===== src/rtl/lsu_pkg.sv =====
// Load/store unit shared types: access size and control state encodings,
// plus the byte-enable helper used for lane mapping.
package lsu_pkg;

  typedef enum logic [1:0] {
    LSU_SIZE_BYTE = 2'b00,
    LSU_SIZE_HALF = 2'b01,
    LSU_SIZE_WORD = 2'b10,
    LSU_SIZE_BAD  = 2'b11
  } lsu_size_t;

  typedef enum logic [2:0] {
    LSU_IDLE,
    LSU_REQ0,
    LSU_WAIT0,
    LSU_REQ1,
    LSU_WAIT1,
    LSU_RESP
  } lsu_state_t;

  // 7-bit enables: bits [6:4] are the lanes that spill into the next word.
  function automatic logic [6:0] lsu_be(
    input lsu_size_t  size,
    input logic [1:0] off
  );
    logic [6:0] b;
    case (size)
      LSU_SIZE_BYTE: b = 7'b0000001;
      LSU_SIZE_HALF: b = 7'b0000011;
      LSU_SIZE_WORD: b = 7'b0001111;
      default:       b = 7'b0000000;
    endcase
    return b << off;
  endfunction

endpackage


===== src/rtl/lsu_align.sv =====
// Lane shifter: byte enables / write data shifted into memory lanes, and
// load data merged from up to two words, masked and extended.
// Ports: size, uns, off, wdata, rdata0, rdata1 -> be, wdata_lo/hi, rdata.
module lsu_align
  import lsu_pkg::*;
(
  input  lsu_size_t   size,
  input  logic        uns,
  input  logic [1:0]  off,
  input  logic [31:0] wdata,
  input  logic [31:0] rdata0,
  input  logic [31:0] rdata1,
  output logic [6:0]  be,
  output logic [31:0] wdata_lo,
  output logic [31:0] wdata_hi,
  output logic [31:0] rdata
);

  logic [63:0] wide;
  logic [31:0] raw;

  always_comb begin
    be       = lsu_be(size, off);
    wide     = {32'b0, wdata} << {off, 3'b000};
    wdata_lo = wide[31:0];
    wdata_hi = wide[63:32];
    // rdata1 only contributes above the first word's remaining bytes
    raw      = 32'({rdata1, rdata0} >> {off, 3'b000});
    rdata    = raw;
    unique case (size)
      LSU_SIZE_BYTE: rdata = {{24{~uns & raw[7]}}, raw[7:0]};
      LSU_SIZE_HALF: rdata = {{16{~uns & raw[15]}}, raw[15:0]};
      default:       rdata = raw;
    endcase
  end

endmodule


===== src/rtl/load_store_unit.sv =====
// Load/store unit: one request at a time onto a req/gnt/rvalid word bus.
// Datapath side: req_* in, resp_* out. Memory side: mem_* bus.
// LSU_MISALIGNED_EN: when defined, misaligned accesses are served
// (split into two bus accesses when they cross a word); else they error.
module load_store_unit
  import lsu_pkg::*;
#(
  parameter int unsigned TIMEOUT = 256
) (
  input  logic        clk_i,
  input  logic        reset_i,
  input  logic        req_valid_i,
  output logic        req_ready_o,
  input  logic        req_we_i,
  input  logic [1:0]  req_size_i,
  input  logic        req_unsigned_i,
  input  logic [31:0] req_addr_i,
  input  logic [31:0] req_wdata_i,
  output logic        resp_valid_o,
  output logic [31:0] resp_rdata_o,
  output logic        resp_err_o,
  output logic        mem_req_o,
  input  logic        mem_gnt_i,
  output logic [31:0] mem_addr_o,
  output logic        mem_we_o,
  output logic [3:0]  mem_be_o,
  output logic [31:0] mem_wdata_o,
  input  logic        mem_rvalid_i,
  input  logic [31:0] mem_rdata_i
);

  localparam int CW = (TIMEOUT > 1) ? $clog2(TIMEOUT) : 1;

  lsu_state_t  state;
  lsu_size_t   size_q;
  logic        we_q, uns_q, split_q;
  logic [1:0]  off_q;
  logic [31:0] r0_q, wdata_hi_q;
  logic [3:0]  be_hi_q;
  logic [CW-1:0] cnt;

  logic        idle, reject, split, tmo, a_uns;
  lsu_size_t   a_size;
  logic [1:0]  a_off;
  logic [6:0]  a_be;
  logic [31:0] a_r0, a_r1, a_wlo, a_whi, a_rdata;

  assign idle        = (state == LSU_IDLE);
  assign req_ready_o = idle;

  // While idle the shifter sees the incoming request; afterwards the
  // latched fields, so loads are aligned with the access's own size/offset.
  assign a_size = idle ? lsu_size_t'(req_size_i) : size_q;
  assign a_uns  = idle ? req_unsigned_i : uns_q;
  assign a_off  = idle ? req_addr_i[1:0] : off_q;
  assign a_r0   = (state == LSU_WAIT1) ? r0_q : mem_rdata_i;
  assign a_r1   = (state == LSU_WAIT1) ? mem_rdata_i : 32'h0;

  lsu_align u_align (
    .size     (a_size),
    .uns      (a_uns),
    .off      (a_off),
    .wdata    (req_wdata_i),
    .rdata0   (a_r0),
    .rdata1   (a_r1),
    .be       (a_be),
    .wdata_lo (a_wlo),
    .wdata_hi (a_whi),
    .rdata    (a_rdata)
  );

`ifdef LSU_MISALIGNED_EN
  assign reject = (req_size_i == 2'b11);
  assign split  = |a_be[6:4];
`else
  logic mis;
  assign mis = (req_size_i == 2'b01 && req_addr_i[0])
            || (req_size_i == 2'b10 && req_addr_i[1:0] != 2'b00);
  assign reject = (req_size_i == 2'b11) || mis;
  assign split  = 1'b0;
`endif

  assign tmo = (TIMEOUT != 0) && (cnt == CW'(TIMEOUT - 1));

  always_ff @(posedge clk_i) begin
    if (reset_i) begin
      state        <= LSU_IDLE;
      size_q       <= LSU_SIZE_BYTE;
      we_q         <= 1'b0;
      uns_q        <= 1'b0;
      split_q      <= 1'b0;
      off_q        <= 2'b00;
      r0_q         <= '0;
      wdata_hi_q   <= '0;
      be_hi_q      <= '0;
      cnt          <= '0;
      mem_req_o    <= 1'b0;
      mem_addr_o   <= '0;
      mem_we_o     <= 1'b0;
      mem_be_o     <= '0;
      mem_wdata_o  <= '0;
      resp_valid_o <= 1'b0;
      resp_err_o   <= 1'b0;
      resp_rdata_o <= '0;
    end else begin
      unique case (state)
        LSU_IDLE: if (req_valid_i) begin
          size_q     <= lsu_size_t'(req_size_i);
          we_q       <= req_we_i;
          uns_q      <= req_unsigned_i;
          off_q      <= req_addr_i[1:0];
          split_q    <= split;
          be_hi_q    <= {1'b0, a_be[6:4]};
          wdata_hi_q <= a_whi;
          if (reject) begin
            state        <= LSU_RESP;
            resp_valid_o <= 1'b1;
            resp_err_o   <= 1'b1;
            resp_rdata_o <= '0;
          end else begin
            state       <= LSU_REQ0;
            mem_req_o   <= 1'b1;
            mem_addr_o  <= {req_addr_i[31:2], 2'b00};
            mem_we_o    <= req_we_i;
            mem_be_o    <= a_be[3:0];
            mem_wdata_o <= a_wlo;
          end
        end
        LSU_REQ0, LSU_REQ1: if (mem_gnt_i) begin
          mem_req_o <= 1'b0;
          cnt       <= '0;
          state     <= (state == LSU_REQ0) ? LSU_WAIT0 : LSU_WAIT1;
        end
        LSU_WAIT0, LSU_WAIT1: begin
          if (mem_rvalid_i) begin
            if (state == LSU_WAIT0 && split_q) begin
              r0_q        <= mem_rdata_i;
              state       <= LSU_REQ1;
              mem_req_o   <= 1'b1;
              mem_addr_o  <= mem_addr_o + 32'd4;
              mem_be_o    <= be_hi_q;
              mem_wdata_o <= wdata_hi_q;
            end else begin
              state        <= LSU_RESP;
              resp_valid_o <= 1'b1;
              resp_err_o   <= 1'b0;
              resp_rdata_o <= we_q ? 32'h0 : a_rdata;
            end
          end else if (tmo) begin
            state        <= LSU_RESP;
            resp_valid_o <= 1'b1;
            resp_err_o   <= 1'b1;
            resp_rdata_o <= '0;
          end else begin
            cnt <= cnt + 1'b1;
          end
        end
        LSU_RESP: begin
          state        <= LSU_IDLE;
          resp_valid_o <= 1'b0;
          resp_err_o   <= 1'b0;
          resp_rdata_o <= '0;
        end
        default: state <= LSU_IDLE;
      endcase
    end
  end

endmodule

===== config.mk =====
export PLATFORM = asap7
export DESIGN_NAME = load_store_unit
export DESIGN_NICKNAME = d
export VERILOG_FILES = /design/src/rtl/lsu_pkg.sv /design/src/rtl/lsu_align.sv /design/src/rtl/load_store_unit.sv
export SDC_FILE = /design/constraint.sdc
export NUM_CORES = 1
export LEC_CHECK = 0
export ABC_AREA = 1
export ABC_CLOCK_PERIOD_IN_PS = 700
export BUFFER_PORTS_ARGS = -buffer_cell BUFx2_ASAP7_75t_R
export CAP_MARGIN = 20
export CORE_AREA = 2 2 23.8 19.7
export CORNER = WC
export DETAILED_ROUTE_END_ITERATION = 16
export DIE_AREA = 0 0 25.8 21.7
export SLEW_MARGIN = 20
export SYNTH_ARGS = -nofsm -noshare
export SYNTH_HDL_FRONTEND = slang
export SYNTH_SLANG_ARGS = --single-unit

===== constraint.sdc =====
# times in ps, capacitances in fF
create_clock -name clk_i -period 700 [get_ports clk_i]
set_input_delay 140 -clock clk_i [delete_from_list [all_inputs] [get_ports clk_i]]
set_output_delay 140 -clock clk_i [all_outputs]
set_load 5 [all_outputs]

===== asap7_excerpts/config.mk =====
# From asap7/config.mk (excerpt)
# The design's config.mk overrides what is set with ?=.
export DONT_USE_CELLS          = *x1p*_ASAP7* *xp*_ASAP7*
export DONT_USE_CELLS          += SDF* ICG*
export IO_PLACER_H             ?= M4
export IO_PLACER_V             ?= M5
export MIN_ROUTING_LAYER       ?= M2
export MIN_CLK_ROUTING_LAYER   ?= M4
export MAX_ROUTING_LAYER       ?= M7

===== asap7_excerpts/tech.lef =====
# From asap7/lef/asap7_tech_1x_201209.lef (excerpt)
LAYER M2
  TYPE ROUTING ;
  DIRECTION HORIZONTAL ;
  WIDTH 0.018 ;
  PITCH 0.045 0.036 ;
END M2
LAYER M3
  TYPE ROUTING ;
  DIRECTION VERTICAL ;
  PITCH 0.036 ;
  WIDTH 0.018 ;
END M3
LAYER M4
  TYPE ROUTING ;
  DIRECTION HORIZONTAL ;
  PITCH 0.048 ;
  WIDTH 0.024 ;
END M4
LAYER M5
  TYPE ROUTING ;
  DIRECTION VERTICAL ;
  PITCH 0.048 ;
  WIDTH 0.024 ;
END M5
LAYER M6
  TYPE ROUTING ;
  DIRECTION HORIZONTAL ;
  PITCH 0.064 ;
  WIDTH 0.032 ;
END M6
LAYER M7
  TYPE ROUTING ;
  DIRECTION VERTICAL ;
  PITCH 0.064 ;
  WIDTH 0.032 ;
  TYPE ROUTING ;
  DIRECTION VERTICAL ;
END M7
# From asap7/lef/asap7sc7p5t_28_R_1x_220121a.lef (excerpt)
SITE asap7sc7p5t
  CLASS CORE ;
  SIZE 0.054 BY 0.270 ;
END asap7sc7p5t

===== asap7_excerpts/setRC.tcl =====
# From asap7/setRC.tcl (excerpt)
# Resistance in kohm and capacitance in fF, per um of wire. Final timing uses extracted values instead.
set_layer_rc -layer M2 -resistance 4.62311E-02 -capacitance 1.84542E-01
set_layer_rc -layer M3 -resistance 3.63251E-02 -capacitance 1.53955E-01
set_layer_rc -layer M4 -resistance 2.03083E-02 -capacitance 1.89434E-01
set_layer_rc -layer M5 -resistance 1.93005E-02 -capacitance 1.71593E-01
set_layer_rc -layer M6 -resistance 1.18619E-02 -capacitance 1.76146E-01
set_layer_rc -layer M7 -resistance 1.25311E-02 -capacitance 1.47030E-01
set_wire_rc -signal -resistance 3.23151E-02 -capacitance 1.73323E-01
set_wire_rc -clock -resistance 5.13971E-02 -capacitance 1.44549E-01

===== asap7_excerpts/cells.lib =====
/* Excerpt of the cell library that the flow read, with its values unchanged. It holds, for a
   selection of cell families, the type with the most total area after synthesis of the first run.
   Some cells of the worst setup path after synthesis of the first run are included. Some of that
   path's arcs have their delay table, with only the index points near the path's slews and loads.
   Where several tables fit an arc's edges, the slowest sets its delay; tables that set no delay on
   this path are left out. Further tables are examples, with their first few index points only.
   Units and nominal conditions, the same in each file, are given once. Everything else is left out.
   */
/* asap7/lib/NLDM/asap7sc7p5t_AO_RVT_SS_nldm_211120.lib.gz */
library (asap7sc7p5t_AO_RVT_SS_nldm_211120) {
  delay_model : table_lookup;
  capacitive_load_unit (1,ff);
  leakage_power_unit : "1pW";
  time_unit : "1ps";
  voltage_unit : "1V";
  nom_temperature : 100;
  nom_voltage : 0.63;
  operating_conditions (PVT_0P63V_100C) {
    process : 1;
    temperature : 100;
    voltage : 0.63;
  }
  lu_table_template (delay_template_7x7_x1) {
    variable_1 : input_net_transition;
    variable_2 : total_output_net_capacitance;
  }
  cell (AO21x1_ASAP7_75t_R) {
    area : 0.08748;
    pin (Y) {
      direction : output;
      function : "(A1 * A2) + (B)";
      timing () {
        related_pin : "B";
        timing_sense : positive_unate;
        timing_type : combinational;
        when : "(!A1 * A2)";
        cell_rise (delay_template_7x7_x1) {
          index_1 ("20, 40");
          index_2 ("0.72, 1.44, 2.88");
          values ( \
            "25.0036, 29.9268, 39.3891", \
            "30.6768, 35.6699, 45.143" \
          );
        }
      }
    }
    pin (A1) {
      direction : input;
      capacitance : 0.514506;
      rise_capacitance : 0.514506;
      fall_capacitance : 0.50706;
    }
    pin (A2) {
      direction : input;
      capacitance : 0.528252;
      rise_capacitance : 0.528014;
      fall_capacitance : 0.528252;
    }
    pin (B) {
      direction : input;
      capacitance : 0.529141;
      rise_capacitance : 0.525341;
      fall_capacitance : 0.529141;
    }
  }
  cell (AOI21x1_ASAP7_75t_R) {
    area : 0.11664;
    leakage_power () {
      value : 1808.77;
    }
    pin (Y) {
      direction : output;
      function : "(!A1 * !B) + (!A2 * !B)";
    }
    pin (A1) {
      direction : input;
      capacitance : 1.02945;
      rise_capacitance : 1.02081;
      fall_capacitance : 1.02945;
    }
    pin (A2) {
      direction : input;
      capacitance : 0.885352;
      rise_capacitance : 0.885352;
      fall_capacitance : 0.883103;
    }
    pin (B) {
      direction : input;
      capacitance : 1.06635;
      rise_capacitance : 1.06635;
      fall_capacitance : 1.06424;
    }
  }
}
/* asap7/lib/NLDM/asap7sc7p5t_INVBUF_RVT_SS_nldm_220122.lib.gz */
library (asap7sc7p5t_INVBUF_RVT_SS_nldm_211120) {
  lu_table_template (delay_template_7x7_x1) {
    variable_1 : input_net_transition;
    variable_2 : total_output_net_capacitance;
  }
  cell (BUFx3_ASAP7_75t_R) {
    area : 0.08748;
    pin (Y) {
      direction : output;
      function : "A";
      timing () {
        related_pin : "A";
        timing_sense : positive_unate;
        timing_type : combinational;
        cell_rise (delay_template_7x7_x1) {
          index_1 ("20, 40, 80");
          index_2 ("1.44, 2.88, 5.76");
          values ( \
            "27.1431, 30.8771, 37.5719", \
            "33.8486, 37.6256, 44.2903", \
            "43.5504, 47.4832, 54.324" \
          );
        }
      }
    }
    pin (A) {
      direction : input;
      capacitance : 0.587707;
      rise_capacitance : 0.587656;
      fall_capacitance : 0.587707;
    }
  }
  cell (INVx1_ASAP7_75t_R) {
    area : 0.04374;
    pin (Y) {
      direction : output;
      function : "!A";
      timing () {
        related_pin : "A";
        timing_sense : negative_unate;
        timing_type : combinational;
        cell_rise (delay_template_7x7_x1) {
          index_1 ("20, 40");
          index_2 ("0.72, 1.44");
          values ( \
            "15.21, 20.0288", \
            "20.1677, 26.8262" \
          );
        }
      }
    }
    pin (A) {
      direction : input;
      capacitance : 0.578766;
      rise_capacitance : 0.578766;
      fall_capacitance : 0.578112;
    }
  }
}
/* asap7/lib/NLDM/asap7sc7p5t_OA_RVT_SS_nldm_211120.lib.gz */
library (asap7sc7p5t_OA_RVT_SS_nldm_211120) {
  lu_table_template (delay_template_7x7_x1) {
    variable_1 : input_net_transition;
    variable_2 : total_output_net_capacitance;
  }
  power_lut_template (power_template_7x7_x1) {
    variable_1 : input_transition_time;
    variable_2 : total_output_net_capacitance;
  }
  cell (OA21x2_ASAP7_75t_R) {
    area : 0.10206;
    leakage_power () {
      value : 2495.68;
    }
    pin (Y) {
      direction : output;
      function : "(A1 * B) + (A2 * B)";
      timing () {
        related_pin : "A2";
        timing_sense : positive_unate;
        timing_type : combinational;
        cell_rise (delay_template_7x7_x1) {
          index_1 ("10, 20");
          index_2 ("1.44, 2.88, 5.76");
          values ( \
            "31.1378, 36.9426, 47.0642", \
            "34.4244, 40.1702, 50.2731" \
          );
        }
      }
      internal_power () {
        related_pin : "B";
        when : "(!A1 * A2)";
        rise_power (power_template_7x7_x1) {
          index_1 ("5, 10");
          index_2 ("1.44, 2.88");
          values ( \
            "0.137654, 0.143701", \
            "0.135728, 0.141562" \
          );
        }
      }
    }
    pin (A1) {
      direction : input;
      capacitance : 0.513005;
      rise_capacitance : 0.508331;
      fall_capacitance : 0.513005;
    }
    pin (A2) {
      direction : input;
      capacitance : 0.542924;
      rise_capacitance : 0.542924;
      fall_capacitance : 0.542145;
    }
    pin (B) {
      direction : input;
      capacitance : 0.531608;
      rise_capacitance : 0.531608;
      fall_capacitance : 0.525547;
    }
  }
}
/* asap7/lib/NLDM/asap7sc7p5t_SEQ_RVT_SS_nldm_220123.lib */
library (asap7sc7p5t_SEQ_RVT_SS_nldm_220123) {
  lu_table_template (delay_template_7x7) {
    variable_1 : input_net_transition;
    variable_2 : total_output_net_capacitance;
  }
  power_lut_template (passive_power_template_7x1) {
    variable_1 : input_transition_time;
  }
  cell (DFFHQNx1_ASAP7_75t_R) {
    area : 0.2916;
    leakage_power () {
      value : 3148.24;
    }
    pin (QN) {
      direction : output;
      function : "IQN";
      timing () {
        related_pin : "CLK";
        timing_sense : non_unate;
        timing_type : rising_edge;
        cell_fall (delay_template_7x7) {
          index_1 ("5, 10");
          index_2 ("2.88, 5.76, 11.52");
          values ( \
            "90.3294, 109.369, 140.568", \
            "92.1511, 111.196, 142.39" \
          );
        }
      }
    }
    pin (CLK) {
      direction : input;
      capacitance : 0.446638;
      rise_capacitance : 0.446567;
      fall_capacitance : 0.446638;
      internal_power () {
        when : "(!D * !QN)";
        fall_power (passive_power_template_7x1) {
          index_1 ("5, 10, 20");
          values ( \
            "0.451302, 0.449199, 0.445102" \
          );
        }
      }
    }
    pin (D) {
      direction : input;
      capacitance : 0.524726;
      rise_capacitance : 0.524726;
      fall_capacitance : 0.518657;
    }
    ff (IQN,IQNN) {
      clocked_on : "CLK";
      next_state : "!D";
    }
  }
}
/* asap7/lib/NLDM/asap7sc7p5t_SIMPLE_RVT_SS_nldm_211120.lib.gz */
library (asap7sc7p5t_SIMPLE_RVT_SS_nldm_211120) {
  lu_table_template (delay_template_7x7_x1) {
    variable_1 : input_net_transition;
    variable_2 : total_output_net_capacitance;
  }
  cell (NOR2x2_ASAP7_75t_R) {
    area : 0.1458;
    pin (Y) {
      direction : output;
      function : "(!A * !B)";
      timing () {
        related_pin : "B";
        timing_sense : negative_unate;
        timing_type : combinational;
        cell_fall (delay_template_7x7_x1) {
          index_1 ("40, 80, 160");
          index_2 ("5.76, 11.52");
          values ( \
            "34.0992, 48.1849", \
            "46.5631, 63.4651", \
            "64.3616, 87.7314" \
          );
        }
      }
    }
    pin (A) {
      direction : input;
      capacitance : 1.81013;
      rise_capacitance : 1.75854;
      fall_capacitance : 1.81013;
    }
    pin (B) {
      direction : input;
      capacitance : 1.92722;
      rise_capacitance : 1.92722;
      fall_capacitance : 1.9247;
    }
  }
}

Word level (Yosys, flattened, before mapping)
Index checks and enable logic that the tools add are counted. Widths: inputs -> output; s select.

Bits in registers: 121. Bits in latches: 0. Memory bits (writable): 0. Bits in read-only memories: 0. Bits of input ports: 105. Output and inout bits: 105. Word-level logic and storage cells: 106. Memories kept: 0.

Add/subtract/negate cells: 1. Multipliers: 0. Div/mod/pow operators: 0. Order comparisons: 0. Equal/unequal tests: 19. Shift-type cells: 3. Mux-type cells: 44. Bitwise operators: 5. Reductions and logical operators: 20.

Operators by type and width (number): $mux 32 (13); $pmux 32 s3 (1); $pmux 32 s2 (1); $shr 64x5->32 (1); $shl 32x5->32 (1); $mux 8 (3); $mux 3 (6); $pmux 8 s2 (1); $mux 4 (3); $ne 2x2->1 const B (6); $pmux 4 s3 (1); $mux 1 (9); $pmux 3 s3 (1); $add 8x1->8 const B (1); $eq 8x8->1 const B (1); $reduce_and 4->1 (2); $eq 2x2->1 const B (3); $eq 3x2->1 const B (2); $eq 3x3->1 const B (2); $pmux 1 s3 (2); $reduce_and 3->1 (2); $reduce_and 6->1 (1); $reduce_bool 2->1 (3); $reduce_bool 3->1 (2); 16 further kinds (24).

Logic depth before layout (Yosys ltp)
Gate-level depths: netlist of the first run.

Depth after elaboration: 8. Mapped depth: 12. Mapped depth without buffers: 10.

By module
A second synthesis of the first run with hierarchy kept.

Cell total of the unflattened synthesis: 1204. Area total of the unflattened synthesis: 133.349 um^2.

By module, submodules not included: load_store_unit (instances 1, cells each 783, area each 91.592 um^2, seq. area each 34.700 um^2); lsu_align (instances 1, cells each 421, area each 41.757 um^2, seq. area each 0.000 um^2).

Worst setup path after synthesis of the first run
No wires, ideal clock.

Kind: reg-to-reg. Start point: register state[0]. End point: register mem_wdata_o[21]. Arrival: 463.2 ps. Required time: 671.8 ps. Setup slack: 208.6 ps. Stages on the path, launching flop included: 10. Buffers on the path: 2. Cell sequence: DFFHQNx1 -> NAND2x2 -> NOR2x2 -> NAND2x2 -> NOR2x2 -> INVx1 -> BUFx3 -> BUFx3 -> AO21x1 -> OA21x2.

Word-level cells in the longest chain between the ends: 6.

RTL lines: start: declaration (line load_store_unit.sv:34) `lsu_state_t state;`; start signal: assignment (line load_store_unit.sv:132) `state <= (state == LSU_REQ0) ? LSU_WAIT0 : LSU_WAIT1;`; $logic_not 3->1 (*) (line load_store_unit.sv:48) `assign idle = (state == LSU_IDLE);`; via req_ready_o (line load_store_unit.sv:13) `output logic req_ready_o,`; $mux 2 (line load_store_unit.sv:55) `assign a_off = idle ? req_addr_i[1:0] : off_q;`; $shl 32x5->32 (line lsu_align.sv:24) `wide = {32'b0, wdata} << {off, 3'b000};`; $mux 32 (line load_store_unit.sv:115) `if (reject) begin`; $mux 32 (line load_store_unit.sv:107) `LSU_IDLE: if (req_valid_i) begin`; $mux 32; end signal: assignment (line load_store_unit.sv:126) `mem_wdata_o <= a_wlo;`; end signal: assignment (line load_store_unit.sv:142) `mem_wdata_o <= wdata_hi_q;`; end: declaration (line load_store_unit.sv:27) `output logic [31:0] mem_wdata_o,`.

The timed path passes the listed nets; every way through them passes the cells marked *. The select of a mux whose other input is x is not followed. A chain may end at the register's enable or synchronous reset.

Worst setup path after layout of the first run
Start point: register state[2]. End point: register resp_rdata_o[27].

Word-level cells in the longest chain between the ends: 8.

RTL lines: $eq 3x3->1 or $logic_not 3->1 (tied branches); $mux 32, or another cell as far along (line load_store_unit.sv:56) `assign a_r0 = (state == LSU_WAIT1) ? r0_q : mem_rdata_i;`; $shr 64x5->32 or $not 1->1 (tied branches) (line lsu_align.sv:28, lsu_align.sv:31, lsu_align.sv:32); $and 1x1->1 (on tied branches) (line lsu_align.sv:32, lsu_align.sv:31); $pmux 32 s2 (line lsu_align.sv:30) `unique case (size)`; $mux 32 (line load_store_unit.sv:147) `resp_rdata_o <= we_q ? 32'h0 : a_rdata;`; $mux 32 (line load_store_unit.sv:135) `if (mem_rvalid_i) begin`; $pmux 32 s3 (line load_store_unit.sv:106) `unique case (state)`; end signal: assignment (line load_store_unit.sv:147); end: declaration (line load_store_unit.sv:20) `output logic [31:0] resp_rdata_o,`.

Parallel ways exist; a longest one is shown, timed or not.

Use of the excerpt's cells after synthesis of the first run
Instances and area: DFFHQNx1 (number 119, area 34.700 um^2); OA21x2 (number 151, area 15.411 um^2); AOI21x1 (number 101, area 11.781 um^2); INVx1 (number 136, area 5.949 um^2); AO21x1 (number 30, area 2.624 um^2); BUFx3 (number 24, area 2.100 um^2); NOR2x2 (number 5, area 0.729 um^2); types not in the excerpt (23) (number 436, area 42.938 um^2); all cells (number 1002, area 116.232 um^2).

Slew, load and delay along the worst setup path after synthesis of the first run
No wires, ideal clock.

Kind: reg-to-reg. Clock arrival at the launching flip-flop: 0.0 ps.

Arcs: DFFHQNx1 (timing arc CLK -> QN, transitions rise -> fall, input transition 0.0 ps, output load 6.07 fF, cell delay 109.2 ps); NAND2x2 (timing arc B -> Y, transitions fall -> rise, input transition 84.5 ps, output load 7.90 fF, cell delay 61.6 ps); NOR2x2 (timing arc B -> Y, transitions rise -> fall, input transition 76.3 ps, output load 8.71 fF, cell delay 53.9 ps); NAND2x2 (timing arc B -> Y, transitions fall -> rise, input transition 59.7 ps, output load 6.28 fF, cell delay 47.8 ps); NOR2x2 (timing arc A -> Y, transitions rise -> fall, input transition 59.8 ps, output load 3.18 fF, cell delay 34.3 ps); INVx1 (timing arc A -> Y, transitions fall -> rise, input transition 34.4 ps, output load 1.09 fF, cell delay 22.0 ps); BUFx3 (timing arc A -> Y, transitions rise -> rise, input transition 25.8 ps, output load 5.25 fF, cell delay 38.4 ps); BUFx3 (timing arc A -> Y, transitions rise -> rise, input transition 31.2 ps, output load 5.09 fF, cell delay 39.8 ps); AO21x1 (timing arc B -> Y, transitions rise -> rise, input transition 30.6 ps, output load 0.54 fF, cell delay 26.8 ps); OA21x2 (timing arc A2 -> Y, transitions rise -> rise, input transition 15.9 ps, output load 0.52 fF, cell delay 29.4 ps).

Arrival: 463.2 ps. Required time: 671.8 ps. Setup slack: 208.6 ps.

==> summary.txt, run 1 <==
1st-iter DRT viols -> 106
slowest CP cell -> DFFHQNx1
deepest clock path buffer count -> 2
synth warn -> 1
Pwr Density -> 7700 nW/um^2
Yosys top cell area share -> 0.299
Hold WC Path Type -> input port to flip-flop
Worst Path Max Fanout -> 22
# Post-CTS Setup Buffers -> 0
Final Hold Slack -> 59.7 ps
Non-Filler Instances -> 1317
clock network power share -> 0.255
most frequent cell after synthesis -> OA21x2
critical path class -> flip-flop to flip-flop
NumNets Final -> 1281
Leak -> 1810 nW
largest net degree at the start of global routing -> 60
I/O Pins -> 210
Maximum Capacitance Violations -> 0
Worst Setup End Kind -> flip-flop
GR M2 Demand/Resource -> 0.159
Post-Synthesis Cells -> 1002
die width -> 25.8 microns
register area share after synthesis -> 0.299
post-DR wirelength/cell -> 2.42 microns
Tmin final -> 591 ps
max_slew headroom -> 0.261
Worst-Skew Late Latency -> 114 ps
DIE AREA -> 560 sq um
Clock transition at path regs -> 19 ps
Fin Setup TNS -> 0 ps
Core ar. -> 375 sq um
asr flop ratio synth -> 0
Place WS -> 116 ps
CP Buf/Inv Count -> 1
status -> completed
Post-CTS Hold Buffers -> 0
clk_skew -> 8.60 ps
endpoints failing setup -> 0
Pre-antenna DRT Iters -> 3
Final ANT Viol Nets -> 0
FMAX -> 1.69 GHz
post-synthesis register bit count -> 119
TritonCTS Sinks -> 119
Final WS setup -> 109 ps
die height -> 21.7 microns
I/O Buffers -> 207
Cell Int Power -> 0.608 mW
Tot Pwr -> 1.08 mW
synth top area cells -> DFFHQNx1 (30%), OA21x2 (13%), OAI21x1 (13%)
switching part of the total -> 0.434
most used flip-flop cell after synthesis -> DFFHQNx1
share of cells above drive strength 1 -> 0.399
syn avg cell area -> 0.116 sq um
Mapped Area -> 116 sq um
hpwl dp -> 2460 microns
crit-path max cell delay -> 129 ps
root buffer cell -> BUFx8
GRT overflow -> 0
Core Util, Final -> 0.373
Final Hold Viols -> 0
CTS Buf Count -> 17
Post-Place Cells -> 1285
Placed Area -> 131 sq um
area grow syn2layout -> 20.3%
RSZ-0062 raised after global routing -> no
first-pass GRT wire length -> 4790 microns
Logic pwr share -> 0.530
crit share post-route -> 0.845
RD Place Congestion -> 0.549
Max VDD drop -> 2.53 mV
P_sw -> 0.466 mW
Via Count -> 9037
via/cell ratio -> 6.86
crit path launch type -> flip-flop
worst-margin pin slew -> 237 ps
worst-path cell chain -> NAND2x2 -> NOR3x1 -> NOR2x2 -> BUFx5 -> NOR2x1 -> OAI21x1 -> AOI21x1 -> OAI21x1 -> AOI21x1
Top Family by Delay on Critical Path -> simple AND/OR/NAND/NOR gates
Flop pwr share -> 0.215
remaining routing DRC violations -> 0
GR peak layer -> M2
cell area after layout -> 140 sq um
clock tree from TritonCTS -> done
M3 usage -> 0.111
pins over their slew limit -> 0
post-synth cell types -> 30
CP arrival -> 688 ps
final wirelength -> 3180 microns
vias in the first global route -> 8233
Rows -> 64
M4 Usage GRT -> 0.0367
Critical Path RT -> 796 ps
# H-tree levels -> 4
Antenna Diode Count -> 0
Post-synth top cells -> OA21x2 (151), INVx1 (136), OAI21x1 (132)
Tot GR Track Use -> 0.0676
Initial Utilization -> 0.310
Post-CTS Resized -> 0
post-synth top area cell -> DFFHQNx1
-- cells in the final DEF, fill, tap and decap left out, types with 10 or more instances in the layout --
cell type,synthesis,final
BUFx2,47,215
OA21x2,151,151
INVx1,136,134
OAI21x1,132,132
DFFHQNx1,119,119
AOI21x1,101,101
NAND2x1,84,84
NOR2x1,76,76
AND2x2,35,35
AO21x1,30,30
BUFx16f,0,16
OR3x1,10,10
-- state kept, by name (all words and copies together), names as in the netlist, 2 cells and up --
signal	flops
off_q	2
state	3
mem_be_o	4
size_q	2
mem_wdata_o	32
cnt	8
mem_addr_o	30
resp_rdata_o	32
-- cell type report --
type,count,area [sq um]
Tie cell,2,0.0875
Timing Repair Buffer,232,17.6
Tap cell,128,3.73
Clock inverter,8,0.977
Sequential cell,119,34.7
Multi-Input combinational cell,664,68.8
Clock buffer,24,7.54
Fill cell,1904,235
Inverter,140,6.27
-- worst paths after layout --
path / end / depth (start not counted) / from / slack [ps]
worst max-delay path: resp_rdata_o[27]$_SDFFE_PP0P_ / 9 / state[2]$_SDFFE_PP0P_ / 109
worst min-delay path: mem_addr_o[3]$_SDFFE_PP0P_ / 2 / req_addr_i[3] / 60
worst max register to register: resp_rdata_o[27]$_SDFFE_PP0P_ / 9 / state[2]$_SDFFE_PP0P_ / 109
worst min register to register: cnt[7]$_SDFFE_PP0P_ / 1 / cnt[7]$_SDFFE_PP0P_ / 79
-- power by group through the flow --
| stage | clock network [mW] | registers [mW] | logic, mW |
|---|---|---|---|
| 2_1_floorplan | 0 | 0.233 | 0.500 |
| 3_5_place_dp | 0 | 0.236 | 0.574 |
| 4_1_cts | 0.277 | 0.232 | 0.576 |
| 3_3_place_gp | 0 | 0.236 | 0.574 |
| 6_report | 0.274 | 0.231 | 0.570 |
| 5_1_grt | 0.283 | 0.233 | 0.601 |
-- logic make-up after synthesis --
logic type / count (synthesis) / synth area share
compound gates: 426 / 0.401
xor+xnor: 2 / 0.00276
simple gates: 236 / 0.188
flops: 119 / 0.299
other cells: 1 / 0.000376
buf+inv: 218 / 0.109
-- per-layer routing --
metal,share of wire,vias to the layer above,wire (microns)
M5,0.061,0,195
M2,0.42,4803,1340
M7,0,-,0
M1,-,3618,-
M4,0.11,156,346
M3,0.41,460,1300
M6,0,0,0
No activity file was read; power rests on OpenSTA's default activity.
==> run 2, diff against run 1 <==
--- a/config.mk
+++ b/config.mk
@@ -6,7 +6,7 @@
 export NUM_CORES = 1
 export LEC_CHECK = 0
 export ABC_AREA = 1
-export ABC_CLOCK_PERIOD_IN_PS = 700
+export ABC_CLOCK_PERIOD_IN_PS = 540
 export BUFFER_PORTS_ARGS = -buffer_cell BUFx2_ASAP7_75t_R
 export CAP_MARGIN = 20
 export CORE_AREA = 2 2 23.8 19.7
==> constraint.sdc (replaced) <==
# times in ps, capacitances in fF
create_clock -name clk_i -period 540 [get_ports clk_i]
set_input_delay 108 -clock clk_i [delete_from_list [all_inputs] [get_ports clk_i]]
set_output_delay 108 -clock clk_i [all_outputs]
set_load 5 [all_outputs]
==> run 2 against run 1 <==
Net effect: worst hold slack worse by 31 ps; combinational power rose by 36%; largest cell class unchanged; register-to-register slack worse by 88 ps.
==> summary.txt, run 2 (synthesis gave the netlist of run 1 again) <==
area grow syn2layout -> 22.5%
Tot GR Track Use -> 0.0681 (+0.000487)
share of cells above drive strength 1 -> 0.413 (+0.0130)
top flop regs -> mem_wdata_o x32, resp_rdata_o x32, mem_addr_o x30
endpoints failing setup -> 0 (unchanged)
deepest clock path buffer count -> 2 (unchanged)
R2R Path Start -> state[2]$_SDFFE_PP0P_
Tot Pwr -> 1.41 mW (+31%)
# H-tree levels -> 4 (unchanged)
GRT overflow -> 0 (unchanged)
vias in the first global route -> 8322 (+1.1%)
Clock transition at path regs -> 19 ps (about the same)
via/cell ratio -> 6.86 (about the same)
TritonCTS Sinks -> 119 (unchanged)
CTS Buf Count -> 17 (unchanged)
Antenna Diode Count -> 0 (unchanged)
post-DR wirelength/cell -> 2.38 microns (-1.4%)
crit share post-route -> 0.961 (+0.116)
hold depth -> 2 (unchanged)
RSZ-0062 raised after global routing -> no
max_slew headroom -> 0.225 (-0.0362)
crit path launch type -> flip-flop
Core ar. -> 375 sq um (unchanged)
Critical Path RT -> 621 ps (-175 ps)
Tmin final -> 519 ps (-72.3 ps)
WL M4 -> 335 microns (-3.2%)
CP arrival -> 600 ps (-87 ps)
Final ANT Viol Nets -> 0 (unchanged)
worst r2r dst -> resp_rdata_o[25]$_SDFFE_PP0P_
commonest non-fill, non-tap cells in the layout -> BUFx2 (223), OA21x2 (151), INVx1 (134)
Worst-Skew Late Latency -> 114 ps (about the same)
1st-iter DRT viols -> 230 (+120%)
Via Count -> 9198 (+1.8%)
FMAX -> 1.93 GHz (+14%)
largest net degree at the start of global routing -> 50 (-17%)
commonest non-fill, non-tap cell in the layout -> BUFx2
I/O Buffers -> 207 (unchanged)
hold path startpoint -> req_addr_i[5]
Final Hold Viols -> 0 (unchanged)
Worst Setup End Kind -> flip-flop
DIE AREA -> 560 sq um (unchanged)
M3 wire length -> 1310 microns (+0.69%)
NumNets Final -> 1305 (+1.9%)
clk_skew -> 10.6 ps (+2.00 ps)
root buffer cell -> BUFx8
hpwl dp -> 2480 microns (+0.95%)
final wirelength -> 3190 microns (+0.28%)
Leak -> 1880 nW (+3.5%)
Hold EP -> mem_addr_o[5]$_SDFFE_PP0P_
Hold WC Path Type -> input port to flip-flop
critical path class -> flip-flop to flip-flop
FF-to-FF path depth -> 9 (unchanged)
clock tree from TritonCTS -> done
Fin Setup TNS -> 0 ps (unchanged)
first-pass GRT wire length -> 4810 microns (+0.46%)
die height -> 21.7 microns (unchanged)
Maximum Capacitance Violations -> 0 (unchanged)
remaining routing DRC violations -> 0 (unchanged)
die width -> 25.8 microns (unchanged)
Rows -> 64 (unchanged)
RD Place Congestion -> 0.545 (-0.75%)
I/O Pins -> 210 (unchanged)
Initial Utilization -> 0.310 (unchanged)
Pre-antenna DRT Iters -> 4 (+1)
M2 WL -> 1350 microns (+0.67%)
status -> completed
Post-CTS Hold Buffers -> 0 (unchanged)
FF-to-FF setup slack -> 21 ps (-88 ps)
Max VDD drop -> 3.69 mV (+46%)
worst-margin pin slew -> 248 ps (+11.6 ps)
pins over their slew limit -> 0 (unchanged)
Worst Path Max Fanout -> 34 (+55%)
Pwr Density -> 9930 nW/um^2 (+29%)
[run 2: changes by cell type in the layout (fill, tap and decap cells not counted)]
cell	delta
BUFx3	+1
NOR3x2	+1
DFFHQNx1	-1
BUFx2	+8
INVx5	+1
BUFx24	-1
BUFx5	-4
BUFx4	+1
BUFx6f	+17
DFFHQNx2	+1
NOR3x1	-1
[run 2: worst max-delay path by stage]
stage,from,end,slack (ps)
finish,state[2]$_SDFFE_PP0P_,resp_rdata_o[25]$_SDFFE_PP0P_,21
global route,state[2]$_SDFFE_PP0P_,resp_rdata_o[14]$_SDFFE_PP0P_,5
CTS,state[2]$_SDFFE_PP0P_,resp_rdata_o[18]$_SDFFE_PP0P_,-0.1
detailed placement,state[2]$_SDFFE_PP0P_,resp_rdata_o[16]$_SDFFE_PP0P_,4
global placement,state[2]$_SDFFE_PP0P_,resp_rdata_o[16]$_SDFFE_PP0P_,9
floorplan,state[0]$_SDFFE_PP0P_,mem_wdata_o[21]$_SDFFE_PP0P_,49
[run 2: power breakdown]
group / internal, mW / total, mW / leakage, nW / switching (mW)
logic: 0.289 / 0.777 / 1400 / 0.487
registers: 0.280 / 0.298 / 311 / 0.0177
clock network: 0.229 / 0.339 / 169 / 0.110
[run 2: timing repair]
item | CTS | global route
setup buffers | 0 | 5
cloned | 0 | 0
setup endpoints to repair | 1 | 36
gates resized for setup | 1 | 4
pin swaps | 1 | 2
[run 2: final cells by class]
| class | instances | area (sq um) |
|---|---|---|
| clock buffer | 22 | 7.03 |
| clock inverter | 9 | 1.08 |
| fill | 1901 | 233 |
| inverter | 140 | 6.27 |
| multi-input combinational | 664 | 69.0 |
| sequential | 119 | 34.7 |
| tap | 128 | 3.73 |
| tie | 2 | 0.0875 |
| timing repair buffer | 256 | 20.5 |
[run 2: layer usage]
metal	GRT usage	share of wire	up-vias
M1	-	-	3664
M2	0.160	0.42	4882
M3	0.112	0.41	485
M4	0.0364	0.11	165
M5	0.0275	0.061	2
M6	0	0	0
M7	0	0	-
[run 2: stage by stage]
step / cells / worst slack [ps] / area [sq um] / hold WS [ps] / util
after floorplan: 1003 / 48.6 / 116 / 75.4 / -
after global placement: 1304 / 8.94 / 133 / 78.6 / 0.356
after detailed placement: 1304 / 3.58 / 133 / 79.3 / 0.356
after CTS: 1335 / -0.113 / 142 / 23.3 / 0.378
after global routing: 1340 / 5.01 / 142 / 22.5 / 0.380
final: 1340 / 21.0 / 142 / 28.4 / 0.380
[run 2: worst max-delay path: stages, from the launching register on]
cell	delay, ps
DFFHQNx2	122
AND2x4	55
AOI21x1	56
NOR2x2	44
BUFx6f	58
NOR2x1	40
OAI21x1	23
AOI21x1	31
OAI21x1	22
AOI21x1	20
==> run 3, diff against run 2 <==
--- a/config.mk
+++ b/config.mk
@@ -9,10 +9,11 @@
 export ABC_CLOCK_PERIOD_IN_PS = 540
 export BUFFER_PORTS_ARGS = -buffer_cell BUFx2_ASAP7_75t_R
 export CAP_MARGIN = 20
-export CORE_AREA = 2 2 23.8 19.7
+export CORE_AREA = 2 2 20.1 16.7
 export CORNER = WC
 export DETAILED_ROUTE_END_ITERATION = 16
-export DIE_AREA = 0 0 25.8 21.7
+export DIE_AREA = 0 0 22.1 18.7
+export PLACE_DENSITY = 0.72
 export SLEW_MARGIN = 20
 export SYNTH_ARGS = -nofsm -noshare
 export SYNTH_HDL_FRONTEND = slang
==> run 3 against run 2 <==
Net effect: first-iteration DRC count is 30% lower; global-route usage increased by 1.9 points; non-clock buffer count decreased by 10; combinational power down 2%; worst hold slack lost 7.7 ps; count of clock-buffer cells in the layout up 5; clock power shrank 31%; core utilization increased by 16 points; sequential cell count is the same; cell count is 2.4% lower; critical path depth unchanged; clock skew shrank 3.3 ps; largest power group unchanged.
==> summary.txt, run 3 (synthesis gave the netlist of run 1 again) <==
status -> completed
Fin Setup TNS -> 0 ps (unchanged)
critical path class -> flip-flop to flip-flop
via/cell ratio -> 7.01 (+2.1%)
die width -> 22.1 microns (-14%)
Maximum Capacitance Violations -> 0 (unchanged)
Final ANT Viol Nets -> 0 (unchanged)
CP arrival -> 619 ps (+19 ps)
commonest non-fill, non-tap cell in the layout -> BUFx2
1st-iter DRT viols -> 162 (-30%)
GRT overflow -> 0 (unchanged)
deepest clock path buffer count -> 2 (unchanged)
Leak -> 1790 nW (-4.4%)
Clock transition at path regs -> 23 ps (+4 ps)
area of the multi-input gates -> 68.8 sq um (-0.19%)
Worst Setup End Kind -> flip-flop
number of fill cells in the layout -> 1430 (-25%)
Worst Path Max Fanout -> 30 (-12%)
root buffer cell -> BUFx4
endpoints failing setup -> 0 (unchanged)
share of cells above drive strength 1 -> 0.406 (-0.00655)
RD Place Congestion -> 0.567 (+4.2%)
DIE AREA -> 413 sq um (-26%)
area grow syn2layout -> 18.8%
Tmin final -> 522 ps (+3.22 ps)
Pre-antenna DRT Iters -> 4 (unchanged)
Non-Filler Instances -> 1308 (-2.4%)
crit share post-route -> 0.967 (+0.00596)
Post-CTS Resized -> 0 (-1)
# H-tree levels -> 4 (unchanged)
I/O Pins -> 210 (unchanged)
Critical Path RT -> 637 ps (+15 ps)
Logic pwr share -> 0.588 (+0.038)
Post-CTS Hold Buffers -> 0 (unchanged)
Worst-Skew Late Latency -> 122 ps (+8 ps)
# Post-CTS Setup Buffers -> 0 (unchanged)
vias in the first global route -> 8284 (-0.46%)
post-DR wirelength/cell -> 2.26 microns (-4.9%)
Tot Pwr -> 1.29 mW (-8.8%)
NumNets Final -> 1295 (-0.77%)
top flop regs -> mem_wdata_o x32, resp_rdata_o x32, mem_addr_o x30
Flop pwr share -> 0.231 (+0.020)
Final Hold Viols -> 0 (unchanged)
Core Util, Final -> 0.535 (+0.155)
Hold WC Path Type -> input port to flip-flop
clock tree from TritonCTS -> done
Antenna Diode Count -> 0 (unchanged)
remaining routing DRC violations -> 0 (unchanged)
clk_skew -> 7.26 ps (-3.34 ps)
final wirelength -> 2960 microns (-7.1%)
hpwl dp -> 2290 microns (-7.6%)
Initial Utilization -> 0.450 (+0.140)
switching part of the total -> 0.452 (+0.0176)
FMAX -> 1.92 GHz (-0.62%)
FF-to-FF setup slack -> 18 ps (-3 ps)
WL M4 -> 342 microns (+2.1%)
clock network power share -> 0.182 (-0.058)
M3 wire length -> 1240 microns (-5.0%)
Final Hold Slack -> 20.8 ps (-7.67 ps)
Post-Place Cells -> 1276 (-2.1%)
Pwr Density -> 9340 nW/um^2 (-5.9%)
I/O Buffers -> 207 (unchanged)
max_slew headroom -> 0.419 (+0.195)
Cell Int Power -> 0.705 mW (-12%)
TritonCTS Sinks -> 119 (unchanged)
Max VDD drop -> 4.34 mV (+17%)
Tot GR Track Use -> 0.0868 (+0.0188)
crit path launch type -> flip-flop
Register Area -> 34.7 sq um (about the same)
commonest non-fill, non-tap cells in the layout -> BUFx2 (220), OA21x2 (151), INVx1 (134)
pins over their slew limit -> 0 (unchanged)
P_sw -> 0.583 mW (-5.1%)
Core ar. -> 258 sq um (-31%)
RSZ-0062 raised after global routing -> no
die height -> 18.7 microns (-14%)
worst-margin pin slew -> 186 ps (-62.3 ps)
Via Count -> 9170 (-0.30%)
CTS Buf Count -> 17 (unchanged)
first-pass GRT wire length -> 4570 microns (-4.9%)
largest net degree at the start of global routing -> 58 (+16%)
M2 WL -> 1210 microns (-11%)
Rows -> 53 (-17%)
run 3: power groups by stage:
stage | Sequential, mW | Combinational, mW | Clock (mW)
global route | 0.299 | 0.794 | 0.245
finish | 0.298 | 0.758 | 0.234
CTS | 0.298 | 0.761 | 0.237
floorplan | 0.303 | 0.647 | 0
global placement | 0.304 | 0.756 | 0
detailed placement | 0.305 | 0.759 | 0
run 3: stage by stage:
| step | area (sq um) | worst slack (ps) |
|---|---|---|
| after floorplan | 116 | 48.6 |
| after global placement | 132 | 30.2 |
| after global routing | 138 | 0.0263 |
| after CTS | 138 | 18.8 |
| final | 138 | 17.8 |
| after detailed placement | 132 | 22.0 |
run 3: worst paths after layout:
check / start / end / cells past startpoint
setup / recovery: state[0]$_SDFFE_PP0P_ / resp_rdata_o[16]$_SDFFE_PP0P_ / 9
setup reg to reg: state[0]$_SDFFE_PP0P_ / resp_rdata_o[16]$_SDFFE_PP0P_ / 9
hold reg to reg: resp_err_o$_SDFFE_PP0P_ / resp_err_o$_SDFFE_PP0P_ / 1
hold / removal: req_addr_i[15] / mem_addr_o[15]$_SDFFE_PP0P_ / 2
run 3: per-layer routing:
layer  part of all wire  GRT usage
M2                 0.41      0.208
M3                 0.42      0.150
M4                 0.12     0.0411
M5                0.058     0.0294
M6                    0          0
M7                    0          0
run 3: worst max-delay path, cell delays in order, from the launching register on:
cell      delay [ps]
DFFHQNx1         119
NAND2x2           66
NOR3x1            68
NOR2x2            36
BUFx6f            62
AND2x2            51
OAI21x1           17
AOI21x1           26
OAI21x1           20
AOI21x1           21
run 3: final cells by class:
cell class              count  share of cell area
clock inverters             4             0.00232
well taps                 106              0.0224
tie cells                   2            0.000634
clock buffers              27              0.0361
multi-input cells         664               0.499
flip-flops and latches    119               0.251
repair buffers            246               0.143
inverters                 140              0.0454
